`src/rtl/bl_pkg.sv`:
```
// Shared types and constants for the backlight zone peak-statistics block.
package bl_pkg;

  localparam int unsigned H_ACT_DFLT   = 1920;
  localparam int unsigned V_ACT_DFLT   = 1080;
  localparam int unsigned ZONES_X_DFLT = 16;
  localparam int unsigned ZONES_Y_DFLT = 8;

  localparam int unsigned ZW       = H_ACT_DFLT / ZONES_X_DFLT;
  localparam int unsigned ZH       = V_ACT_DFLT / ZONES_Y_DFLT;
  localparam int unsigned ZONE_CNT = ZONES_X_DFLT * ZONES_Y_DFLT;

  localparam int unsigned ADDR_W = 10;
  localparam int unsigned DATA_W = 16;
  localparam int unsigned LVL_W  = 8;

  typedef enum logic {StIdle, StSend} stream_state_e;

  function automatic logic [LVL_W-1:0] max8(input logic [LVL_W-1:0] a, input logic [LVL_W-1:0] b);
    return (a > b) ? a : b;
  endfunction

endpackage

```
`src/rtl/bl_zone_max_stat_if.sv`:
```
// SRAM-writer side of the zone statistics block: frame start, zone word handshake, overflow flag.
interface bl_zone_max_stat_if;
  import bl_pkg::*;

  logic              O_sof;
  logic              O_wr_valid;
  logic              I_wr_ready;
  logic [ADDR_W-1:0] O_wr_addr;
  logic [DATA_W-1:0] O_wr_data;
  logic              O_ovf;

  modport master (
    output O_sof, O_wr_valid, O_wr_addr, O_wr_data, O_ovf,
    input  I_wr_ready
  );

  modport slave (
    input  O_sof, O_wr_valid, O_wr_addr, O_wr_data, O_ovf,
    output I_wr_ready
  );

endinterface

```
`src/rtl/bl_zone_stream.sv`:
```
// Shadow buffer and word streamer for one completed zone row.
// Optional BL_MIN_CLAMP_EN: floor each streamed level at MIN_LEVEL.
module bl_zone_stream
  import bl_pkg::*;
#(
  parameter int unsigned      ZONES_X   = ZONES_X_DFLT,
  parameter logic [LVL_W-1:0] MIN_LEVEL = 8'd16
) (
  input  logic              I_clk,
  input  logic              I_rst_n,
  input  logic              I_load,
  input  logic [LVL_W-1:0]  I_acc [ZONES_X],
  input  logic [ADDR_W-1:0] I_row,
  output logic              O_idle,
  output logic              O_valid,
  input  logic              I_ready,
  output logic [ADDR_W-1:0] O_addr,
  output logic [DATA_W-1:0] O_data
);

  localparam int unsigned       IdxW    = (ZONES_X > 1) ? $clog2(ZONES_X) : 1;
  localparam logic [IdxW-1:0]   IdxLast = IdxW'(ZONES_X - 1);
  localparam logic [ADDR_W-1:0] ZonesXA = ADDR_W'(ZONES_X);

  stream_state_e     state_q, state_d;
  logic [IdxW-1:0]   idx_q;
  logic [ADDR_W-1:0] base_q;
  logic [LVL_W-1:0]  shadow_q [ZONES_X];
  logic [LVL_W-1:0]  lvl;
  logic              accept;

  assign accept = (state_q == StSend) && I_ready;

  always_ff @(posedge I_clk or negedge I_rst_n) begin
    if (!I_rst_n) state_q <= StIdle;
    else          state_q <= state_d;
  end

  // The load strobe doubles as the pending flag: IDLE consumes it on the same edge.
  always_comb begin
    state_d = state_q;
    unique case (state_q)
      StIdle:  if (I_load) state_d = StSend;
      StSend:  if (accept && (idx_q == IdxLast)) state_d = StIdle;
      default: state_d = StIdle;
    endcase
  end

  always_ff @(posedge I_clk or negedge I_rst_n) begin
    if (!I_rst_n) begin
      idx_q    <= '0;
      base_q   <= '0;
      shadow_q <= '{default: '0};
    end else if (I_load && (state_q == StIdle)) begin
      idx_q    <= '0;
      base_q   <= I_row * ZonesXA;
      shadow_q <= I_acc;
    end else if (accept) begin
      idx_q <= (idx_q == IdxLast) ? '0 : idx_q + 1'b1;
    end
  end

  always_comb begin
    lvl = shadow_q[idx_q];
`ifdef BL_MIN_CLAMP_EN
    lvl = max8(lvl, MIN_LEVEL);
`endif
    O_idle  = (state_q == StIdle);
    O_valid = (state_q == StSend);
    O_addr  = O_valid ? (base_q + ADDR_W'(idx_q)) : '0;
    O_data  = O_valid ? {lvl, lvl} : '0;
  end

`ifndef BL_MIN_CLAMP_EN
  logic unused_min_level;
  assign unused_min_level = ^MIN_LEVEL;
`endif

endmodule

```
`src/rtl/bl_zone_max_stat.sv`:
```
// Per-zone peak max(R,G,B) statistics streamed to the backlight SRAM writer.
// Optional BL_MIN_CLAMP_EN (in bl_zone_stream) floors output levels at MIN_LEVEL.
module bl_zone_max_stat
  import bl_pkg::*;
#(
  parameter int unsigned      H_ACT     = H_ACT_DFLT,
  parameter int unsigned      V_ACT     = V_ACT_DFLT,
  parameter int unsigned      ZONES_X   = ZONES_X_DFLT,
  parameter int unsigned      ZONES_Y   = ZONES_Y_DFLT,
  parameter bit               VS_POL    = 1'b1,
  parameter logic [LVL_W-1:0] MIN_LEVEL = 8'd16
) (
  input  logic              I_clk,
  input  logic              I_rst_n,
  input  logic              I_vs,
  input  logic              I_de,
  input  logic [LVL_W-1:0]  I_data_r,
  input  logic [LVL_W-1:0]  I_data_g,
  input  logic [LVL_W-1:0]  I_data_b,
  bl_zone_max_stat_if.master wr
);

  localparam int unsigned ZoneW = H_ACT / ZONES_X;
  localparam int unsigned ZoneH = V_ACT / ZONES_Y;
  localparam int unsigned PxW   = $clog2(H_ACT + 1);
  localparam int unsigned ZcW   = $clog2(ZoneW + 1);
  localparam int unsigned ColW  = (ZONES_X > 1) ? $clog2(ZONES_X) : 1;
  localparam int unsigned LineW = $clog2(V_ACT + 1);
  localparam int unsigned LizW  = $clog2(ZoneH + 1);
  localparam int unsigned RowW  = $clog2(ZONES_Y + 1);

  logic [LVL_W-1:0] lum_q;
  logic             de_q, vs_q, de_prev_q, vs_prev_q;
  logic [PxW-1:0]   px_q;
  logic [ZcW-1:0]   zc_q;
  logic [ColW-1:0]  col_q;
  logic [LineW-1:0] line_q;
  logic [LizW-1:0]  liz_q;
  logic [RowW-1:0]  row_q;
  logic [LVL_W-1:0] acc_q [ZONES_X];
  logic             sof_q, ovf_q;

  logic frame_start, de_fall, line_live, px_live, row_done, stream_idle;

  // Luma stage; de/vs ride along so every zone decision sees aligned signals.
  always_ff @(posedge I_clk or negedge I_rst_n) begin
    if (!I_rst_n) begin
      lum_q     <= '0;
      de_q      <= 1'b0;
      vs_q      <= 1'b0;
      de_prev_q <= 1'b0;
      vs_prev_q <= 1'b0;
    end else begin
      lum_q     <= max8(max8(I_data_r, I_data_g), I_data_b);
      de_q      <= I_de;
      vs_q      <= I_vs;
      de_prev_q <= de_q;
      vs_prev_q <= vs_q;
    end
  end

  assign frame_start = (vs_q == VS_POL) && (vs_prev_q != VS_POL);
  assign de_fall     = de_prev_q && !de_q;
  assign line_live   = (line_q < LineW'(V_ACT));
  assign px_live     = de_q && (px_q < PxW'(H_ACT));
  assign row_done    = de_fall && line_live && (liz_q == LizW'(ZoneH - 1)) &&
                       (row_q < RowW'(ZONES_Y));

  always_ff @(posedge I_clk or negedge I_rst_n) begin
    if (!I_rst_n) begin
      px_q   <= '0;
      zc_q   <= '0;
      col_q  <= '0;
      line_q <= '0;
      liz_q  <= '0;
      row_q  <= '0;
      acc_q  <= '{default: '0};
    end else if (frame_start) begin
      px_q   <= '0;
      zc_q   <= '0;
      col_q  <= '0;
      line_q <= '0;
      liz_q  <= '0;
      row_q  <= '0;
      acc_q  <= '{default: '0};
    end else begin
      if (px_live) begin
        acc_q[col_q] <= max8(acc_q[col_q], lum_q);
        px_q         <= px_q + 1'b1;
        if (zc_q == ZcW'(ZoneW - 1)) begin
          zc_q  <= '0;
          col_q <= col_q + 1'b1;
        end else begin
          zc_q <= zc_q + 1'b1;
        end
      end
      if (de_fall) begin
        px_q  <= '0;
        zc_q  <= '0;
        col_q <= '0;
        if (line_live) begin
          line_q <= line_q + 1'b1;
          liz_q  <= (liz_q == LizW'(ZoneH - 1)) ? '0 : liz_q + 1'b1;
        end
        // Accumulators restart whether the row was handed off or dropped.
        if (row_done) begin
          acc_q <= '{default: '0};
          row_q <= row_q + 1'b1;
        end
      end
    end
  end

  always_ff @(posedge I_clk or negedge I_rst_n) begin
    if (!I_rst_n) begin
      sof_q <= 1'b0;
      ovf_q <= 1'b0;
    end else begin
      sof_q <= frame_start;
      ovf_q <= ovf_q | (row_done & ~stream_idle);
    end
  end

  bl_zone_stream #(
    .ZONES_X  (ZONES_X),
    .MIN_LEVEL(MIN_LEVEL)
  ) u_stream (
    .I_clk  (I_clk),
    .I_rst_n(I_rst_n),
    .I_load (row_done && stream_idle),
    .I_acc  (acc_q),
    .I_row  (ADDR_W'(row_q)),
    .O_idle (stream_idle),
    .O_valid(wr.O_wr_valid),
    .I_ready(wr.I_wr_ready),
    .O_addr (wr.O_wr_addr),
    .O_data (wr.O_wr_data)
  );

  assign wr.O_sof = sof_q;
  assign wr.O_ovf = ovf_q;

endmodule

```
`src/flat_wrapper.sv`:
```
// flat-port wrapper written by rule: the top's interface ports become plain ports
module bl_zone_max_stat_flat import bl_pkg::*;
#(
  parameter int unsigned      H_ACT     = H_ACT_DFLT,
  parameter int unsigned      V_ACT     = V_ACT_DFLT,
  parameter int unsigned      ZONES_X   = ZONES_X_DFLT,
  parameter int unsigned      ZONES_Y   = ZONES_Y_DFLT,
  parameter bit               VS_POL    = 1'b1,
  parameter logic [LVL_W-1:0] MIN_LEVEL = 8'd16
)
  (I_clk, I_rst_n, I_vs, I_de, I_data_r, I_data_g, I_data_b, wr_O_sof, wr_O_wr_valid, wr_O_wr_addr, wr_O_wr_data, wr_O_ovf, wr_I_wr_ready);
  bl_zone_max_stat_if wr_i ();
  input  logic I_clk;
  input  logic I_rst_n;
  input  logic I_vs;
  input  logic I_de;
  input  logic [LVL_W-1:0] I_data_r;
  input  logic [LVL_W-1:0] I_data_g;
  input  logic [LVL_W-1:0] I_data_b;
  output wire logic [$bits(wr_i.O_sof)-1:0] wr_O_sof;
  output wire logic [$bits(wr_i.O_wr_valid)-1:0] wr_O_wr_valid;
  output wire logic [$bits(wr_i.O_wr_addr)-1:0] wr_O_wr_addr;
  output wire logic [$bits(wr_i.O_wr_data)-1:0] wr_O_wr_data;
  output wire logic [$bits(wr_i.O_ovf)-1:0] wr_O_ovf;
  input wire logic [$bits(wr_i.I_wr_ready)-1:0] wr_I_wr_ready;
  assign wr_O_sof = wr_i.O_sof;
  assign wr_O_wr_valid = wr_i.O_wr_valid;
  assign wr_O_wr_addr = wr_i.O_wr_addr;
  assign wr_O_wr_data = wr_i.O_wr_data;
  assign wr_O_ovf = wr_i.O_ovf;
  assign wr_i.I_wr_ready = wr_I_wr_ready;
  bl_zone_max_stat #(.H_ACT(H_ACT), .V_ACT(V_ACT), .ZONES_X(ZONES_X), .ZONES_Y(ZONES_Y), .VS_POL(VS_POL), .MIN_LEVEL(MIN_LEVEL)) u_core (.I_clk(I_clk), .I_rst_n(I_rst_n), .I_vs(I_vs), .I_de(I_de), .I_data_r(I_data_r), .I_data_g(I_data_g), .I_data_b(I_data_b), .wr(wr_i));
endmodule
```
`config.mk`:
```
export PLATFORM = asap7
export DESIGN_NAME = bl_zone_max_stat_flat
export DESIGN_NICKNAME = d
export VERILOG_FILES = /design/src/rtl/bl_pkg.sv /design/src/rtl/bl_zone_max_stat_if.sv /design/src/rtl/bl_zone_stream.sv /design/src/rtl/bl_zone_max_stat.sv /design/src/flat_wrapper.sv
export SDC_FILE = /design/constraint.sdc
export NUM_CORES = 1
export LEC_CHECK = 0
export BUFFER_PORTS_ARGS = -buffer_cell BUFx3_ASAP7_75t_R
export CORE_ASPECT_RATIO = 0.9
export CORE_UTILIZATION = 42
export CORNER = TC
export CTS_CLUSTER_DIAMETER = 40
export CTS_CLUSTER_SIZE = 10
export DETAILED_ROUTE_END_ITERATION = 10
export GPL_TIMING_DRIVEN = 0
export HOLD_SLACK_MARGIN = 15.0
export RECOVER_POWER = 25
export SYNTH_ARGS = -nofsm -noshare
export SYNTH_HDL_FRONTEND = slang
export SYNTH_HIERARCHICAL = 1
export SYNTH_MINIMUM_KEEP_SIZE = 0
export SYNTH_SLANG_ARGS = --single-unit
```
`constraint.sdc`:
```
# times in ps, capacitances in fF
create_clock -name I_clk -period 450 [get_ports I_clk]
set_input_delay 67.5 -clock I_clk [delete_from_list [all_inputs] [get_ports I_clk]]
set_output_delay 67.5 -clock I_clk [all_outputs]
set_load 0.5 [all_outputs]
```
==> results of run 1 <==
per-stage QoR:
| stage | setup WS [ps] | setup TNS (ps) |
|---|---|---|
| final | -94.2 | -8889 |
| after global routing | -97.3 | -9568 |
| after CTS | -87.6 | -8465 |
| after detailed placement | -110 | -9799 |
| after global placement | -111 | -17241 |
| after floorplan | -39.7 | -2215 |
layout by cell type, fill, tap and decap left out, drive strengths merged, types with 41 or more instances in the layout:
cell,n
AND2,93
AND3,152
AO21,347
BUF,294
DFFASRHQN,326
INV,199
NAND2,135
NOR2,171
OA21,41
OA211,92
OR3,52
TIEHI,326
report_power, final:
group / switching [mW] / total (mW) / internal [mW] / leakage [nW]
combinational: 0.246 / 0.437 / 0.191 / 210
sequential: 0.0192 / 0.528 / 0.509 / 46.6
clock: 0.351 / 0.904 / 0.553 / 18.9
flip-flops by register name (all words and copies together), names as in the netlist, 4 cells and up:
name / count
u_core/col_q: 4
u_core/zc_q: 7
u_core/acc_q: 128
u_core/u_stream/shadow_q: 128
u_core/u_stream/base_q: 6
u_core/row_q: 4
u_core/lum_q: 8
u_core/px_q: 11
u_core/u_stream/idx_q: 4
u_core/line_q: 11
u_core/liz_q: 8
critical path: stages, from the launching register on:
cell and delay, ps:
DFFASRHQNx1 76, BUFx6f 31, BUFx6f 25, BUFx12f 26, OA21x2 25, AO21x1 28
OA21x2 30, OA21x2 26, OR5x1 56, OR3x1 40, BUFx6f 23, OA211x2 35
AO21x2 38, BUFx6f 27, OA211x2 32
timing repair:
item,CTS,global route
pin swaps,24,27
hold buffers,22,1
gates cloned,10,1
endpoints found under the hold margin,78,1
setup buffers,24,6
endpoints found under the setup margin,127,128
cell type report:
cell class | count | area [um^2] | share of cell area [%]
Timing Repair Buffer | 123 | 13.0 | 4.07
Sequential cell | 326 | 124 | 38.8
Clock buffer | 39 | 11.8 | 3.70
Multi-Input combinational cell | 1299 | 126 | 39.7
Tie cell | 328 | 14.3 | 4.51
Tap cell | 221 | 6.44 | 2.02
Inverter | 197 | 8.75 | 2.75
Buffer | 132 | 13.9 | 4.38
Clock inverter | 2 | 0.219 | 0.0687
layer usage:
metal / up-vias / routed length [um] / track usage (%)
M4: 129 / 1070 / 3.74
M2: 12100 / 2960 / 31.0
M1: 7280 / - / -
M7: - / 0 / 0
M3: 1711 / 3740 / 24.3
M6: 0 / 0 / 0
M5: 2 / 168 / 2.22
cell usage after synthesis (12+ instances only):
| master | count |
|---|---|
| AND2x2 | 92 |
| AND3x1 | 148 |
| AND4x1 | 14 |
| AO21x1 | 346 |
| AOI21x1 | 14 |
| BUFx2 | 97 |
| BUFx3 | 22 |
| BUFx6f | 12 |
| DFFASRHQNx1 | 326 |
| INVx1 | 196 |
| NAND2x1 | 135 |
| NOR2x1 | 171 |
| OA211x2 | 92 |
| OA21x2 | 41 |
| OAI21x1 | 31 |
| OR2x2 | 28 |
| OR3x1 | 52 |
| OR4x1 | 29 |
cell families after synthesis:
logic type      synth area share (%)
compound gates                  22.0
fa+ha+maj                      0.195
buf+inv                         7.64
flops                           45.9
xor+xnor                        1.13
simple gates                    23.1
other cells                   0.0487
worst max path at each step:
stage | startpoint | end
floorplan | u_core/col_q[0]$_DFFE_PN0P_ | u_core/acc_q[107]$_DFF_PN0_
global placement | u_core/col_q[1]$_DFFE_PN0P_ | u_core/acc_q[77]$_DFF_PN0_
detailed placement | u_core/col_q[1]$_DFFE_PN0P_ | u_core/acc_q[93]$_DFF_PN0_
CTS | u_core/col_q[0]$_DFFE_PN0P_ | u_core/acc_q[75]$_DFF_PN0_
global route | u_core/col_q[0]$_DFFE_PN0P_ | u_core/acc_q[75]$_DFF_PN0_
finish | u_core/col_q[0]$_DFFE_PN0P_ | u_core/acc_q[75]$_DFF_PN0_
==> reports/results.ini, run 1 <==
[synth]
synth.area.top_cells=DFFASRHQNx1 46%, AO21x1 11%, NOR2x1 5.6%
synth_top_area_share_pct=45.9
yosys_warnings=34
syn_area_um2=269
avgSynthCellArea_um2=0.137
ys_types=44
async_flop_share_pct=100
synthesis.instances=1961
ys_seq_area_share_pct=45.9
synth_seq_cells=326
yosysTopAreaCell=DFFASRHQNx1
synth_ff_type=DFFASRHQNx1

[cts]
htree_levels=2
cts_tree=built
clk_latency_ps=93
cts.clk_slew.worst_paths_ps=11
root_buffer=BUFx8
clk_path_buf_depth=3
cts_buffers=38
clock_sinks=326

[route]
drt-vias-per-instance=7.95
vias=21200
first_pass_iters=4
routedWlPerCell_um=2.97
drtIter0Drc=620
route.detailed.drc=0
drt-total-wl_um=7930
postRouteAntennaNets=0

[timing]
timing.fmax_mhz=1840
fin_ws_ps=-94.2
finalSetupViolCount=118
finalCriticalPeriod_ps=544
tightest_slew_ps=496
relSlewSlack_pct=-55.1
holdWs_ps=21.2
rsz0062_at_grt=true
maxSlewViolCount=133
hold_viol_final=0
fin_crit_sh_pct=121
fin_worst_skew_ps=9.40

[floorplanning]
core-area_um2=633
num_io_pins=58
die_area_um2=747
die_w_um=28.7
die_height_um=26.0
row_count=88
start_util_pct=42.6

[placement]
dp_hpwl_um=5650
place_congestion=0.611
place_inst=2567
portBuffers=57
placed_cell_area_um2=298

[global_routing]
grt_pass1_vias=17700
grt_overflow=0
grt_use_total_pct=12.5
grt_first_pass_wirelength_um=11300
grt_start_max_net_pins=95

[critical_path]
worstPathRequired_ps=530
critPathLaunchType=flip-flop
ff2ff_path_depth=14
rr_startpoint=u_core/col_q[0]$_DFFE_PN0P_
r2r-end=u_core/acc_q[75]$_DFF_PN0_
worstPathMaxFanout=10
end_kind=flip-flop
ff2ff_setup_slack_ps=-94
arrival_ps=624
crit_type=reg -> reg

[power]
ir_drop_uv=3880
power_density_mw_per_mm2=5870
finalPower_mw=1.87
total_leakage_power_nw=275

[min_path]
hold_depth=3
worstHoldStart=I_data_b[2]
whs_endpoint=u_core/lum_q[2]$_DFF_PN0_
min-delay-path-class=in -> reg

[final_layout]
final_cells=2667
final_cell_area_um2=318
diodes=0
finalCoreUtilization_pct=50.3
fin_nets=2474
drive_gt1_share_pct=25.4
num-fill-cells=3304
syn_to_final_growth_pct=18.2

[run_status]
status=finished, violations left
violations=max-slew violations, negative setup slack

[run]
drv_cap=0

Power figures use the tool's default switching activity.
==> run 2, diff against run 1 <==
--- a/config.mk
+++ b/config.mk
@@ -13,5 +13,4 @@
 export CTS_CLUSTER_SIZE = 10
 export DETAILED_ROUTE_END_ITERATION = 10
-export GPL_TIMING_DRIVEN = 0
 export HOLD_SLACK_MARGIN = 15.0
 export RECOVER_POWER = 25
==> constraint.sdc (replaced) <==
# times in ps, capacitances in fF
create_clock -name I_clk -period 450 [get_ports I_clk]
set_input_delay 67.5 -clock I_clk [delete_from_list [all_inputs] [get_ports I_clk]]
set_output_delay 67.5 -clock I_clk [all_outputs]
set_load 1 [all_outputs]
==> run 2 against run 1 <==
Flip-flop and latch count did not move. Sequential share of layout area fell by 0.15 points. Register-to-register slack gained 33 ps. Critical path type unchanged. The flow still finishes with violations (max-slew violations, negative setup slack). Combinational power decreased by 15%.
==> reports/results.ini, run 2 (synthesized netlist as in run 1, its figures left out) <==
[timing]
fin_worst_skew_ps=9.27
hold_viol_final=0
fin_crit_sh_pct=114
finalSetupViolCount=112
finalCriticalPeriod_ps=511
relSlewSlack_pct=-39.7
holdWs_ps=22.9
rsz0062_at_grt=true
timing.fmax_mhz=1960
fin_ws_ps=-61.0
maxSlewViolCount=233
tightest_slew_ps=447

[power]
power_density_mw_per_mm2=5720
total_leakage_power_nw=280
finalPower_mw=1.83
ir_drop_uv=3570

[final_layout]
diodes=0
fin_nets=2478
seqCellArea_um2=124
final_cell_mix=341 x AO21x1, 326 x DFFASRHQNx1, 326 x TIEHIx1, 195 x INVx1, 169 x NOR2x1
num-fill-cells=3282
final_cells=2672
syn_to_final_growth_pct=18.7
top_regs=u_core/acc_q x128, u_core/u_stream/shadow_q x128
drive_gt1_share_pct=25.4
multiInputGateArea_um2=128
layout_commonest_cell=AO21x1

[route]
vias=20400
drt-vias-per-instance=7.64
postRouteAntennaNets=0
first_pass_iters=4
route.detailed.drc=0
drtIter0Drc=507
routedWlPerCell_um=2.57
drt-total-wl_um=6860

[cts]
clock_sinks=326
clk_latency_ps=93
htree_levels=2
cts.clk_slew.worst_paths_ps=11
cts_buffers=38
cts_tree=built
clk_path_buf_depth=3
root_buffer=BUFx8

[global_routing]
grt_overflow=0
grt_pass1_vias=17400
grt_first_pass_wirelength_um=10100
grt_use_total_pct=10.7
grt_start_max_net_pins=83

[critical_path]
critPathLaunchType=flip-flop
worstPathRequired_ps=517
ff2ff_setup_slack_ps=-61
arrival_ps=578
crit_chain=BUFx6f > BUFx4 > OA211x2 > AO21x1 > OA211x2 > OR4x1 > OR5x1 > AOI211x1 > BUFx3 > OA22x2 > AND3x4 > AO21x1
worstSetupPathDepth=12
end_kind=flip-flop
slowest_stage=DFFASRHQNx1
worst-path-buf-inv=3
worstPathMaxFanout=8
ff2ff_path_depth=12
critPathMaxStageDelay_ps=66
critPathTopFamily=compound AO/OA/AOI/OAI gates
crit_type=reg -> reg

[run]
drv_cap=0

[floorplanning]
num_io_pins=58
core-area_um2=633
die_w_um=28.7
die_height_um=26.0
start_util_pct=42.6
row_count=88
die_area_um2=747

[placement]
place_inst=2571
dpl_worst_slack_ps=-57.5
portBuffers=57
dp_hpwl_um=4730
place_congestion=0.593

[run_status]
status=finished, violations left
violations=max-slew violations, negative setup slack

[min_path]
min-delay-path-class=in -> reg
hold_depth=4

## run 2: changes by cell type in the layout (fill, tap and decap cells not counted), sizes merged
| cell | change |
|---|---|
| AO21 | +1 |
| AND3 | +4 |
| BUF | +1 |
| INV | -1 |
## run 2: layout make-up
| cell class | instances | share of cell area, % |
|---|---|---|
| multi-input cells | 1304 | 40.1 |
| clock inverters | 1 | 0.0228 |
| inverters | 197 | 2.71 |
| flip-flops and latches | 326 | 38.7 |
| well taps | 221 | 2.02 |
| clock buffers | 41 | 3.89 |
| repair buffers | 254 | 8.15 |
| tie cells | 328 | 4.49 |
## run 2: metal layers
layer	routed length [um]	track usage, %	vias up
M1	-	-	7295
M2	2640	27.2	11600
M3	3220	20.5	1448
M4	878	3.06	108
M5	123	1.86	2
M6	2	0	0
M7	0	0	-
## run 2: report_power, final
| part | total [mW] | switching [mW] | internal (mW) |
|---|---|---|---|
| sequential | 0.529 | 0.0203 | 0.509 |
| combinational | 0.372 | 0.217 | 0.155 |
| clock | 0.928 | 0.347 | 0.581 |
| total | 1.83 | 0.584 | 1.24 |
## run 2: worst register-to-register path, delay by kind of cell (launching register included)
kind / cells / stage delay (ps)
buffers and inverters: 3 / 107
AOI/OAI and AO/OA: 6 / 191
and+or+nand+nor: 3 / 122
DFF: 1 / 66
## run 2: path summary, 6_finish.rpt
check	start	endpoint
max	u_core/col_q[0]$_DFFE_PN0P_	u_core/acc_q[70]$_DFF_PN0_
min	I_data_b[3]	u_core/lum_q[3]$_DFF_PN0_
max reg2reg	u_core/col_q[0]$_DFFE_PN0P_	u_core/acc_q[70]$_DFF_PN0_
min reg2reg	u_core/vs_q$_DFF_PN0_	u_core/vs_prev_q$_DFF_PN0_
max in group asynchronous	I_rst_n	u_core/u_stream/shadow_q[74]$_DFFE_PN0P_
min in group asynchronous	I_rst_n	u_core/acc_q[14]$_DFF_PN0_
## run 2: what timing repair did
action / CTS / global route
hold buffers: 24 / 0
gates cloned: 6 / 6
setup endpoints to repair: 126 / 128
endpoints found under the hold margin: 88 / 0
setup buffers: 8 / 15
pin swaps: 12 / 30
## run 2: stage by stage
stage	TNS [ps]	instance area, um^2	utilization [%]
4_1_cts	-6164	316	50.0
3_3_place_gp	-5161	299	47.3
5_1_grt	-7409	320	50.5
6_report	-6283	320	50.5
2_1_floorplan	-2215	285	-
3_5_place_dp	-5542	299	47.3
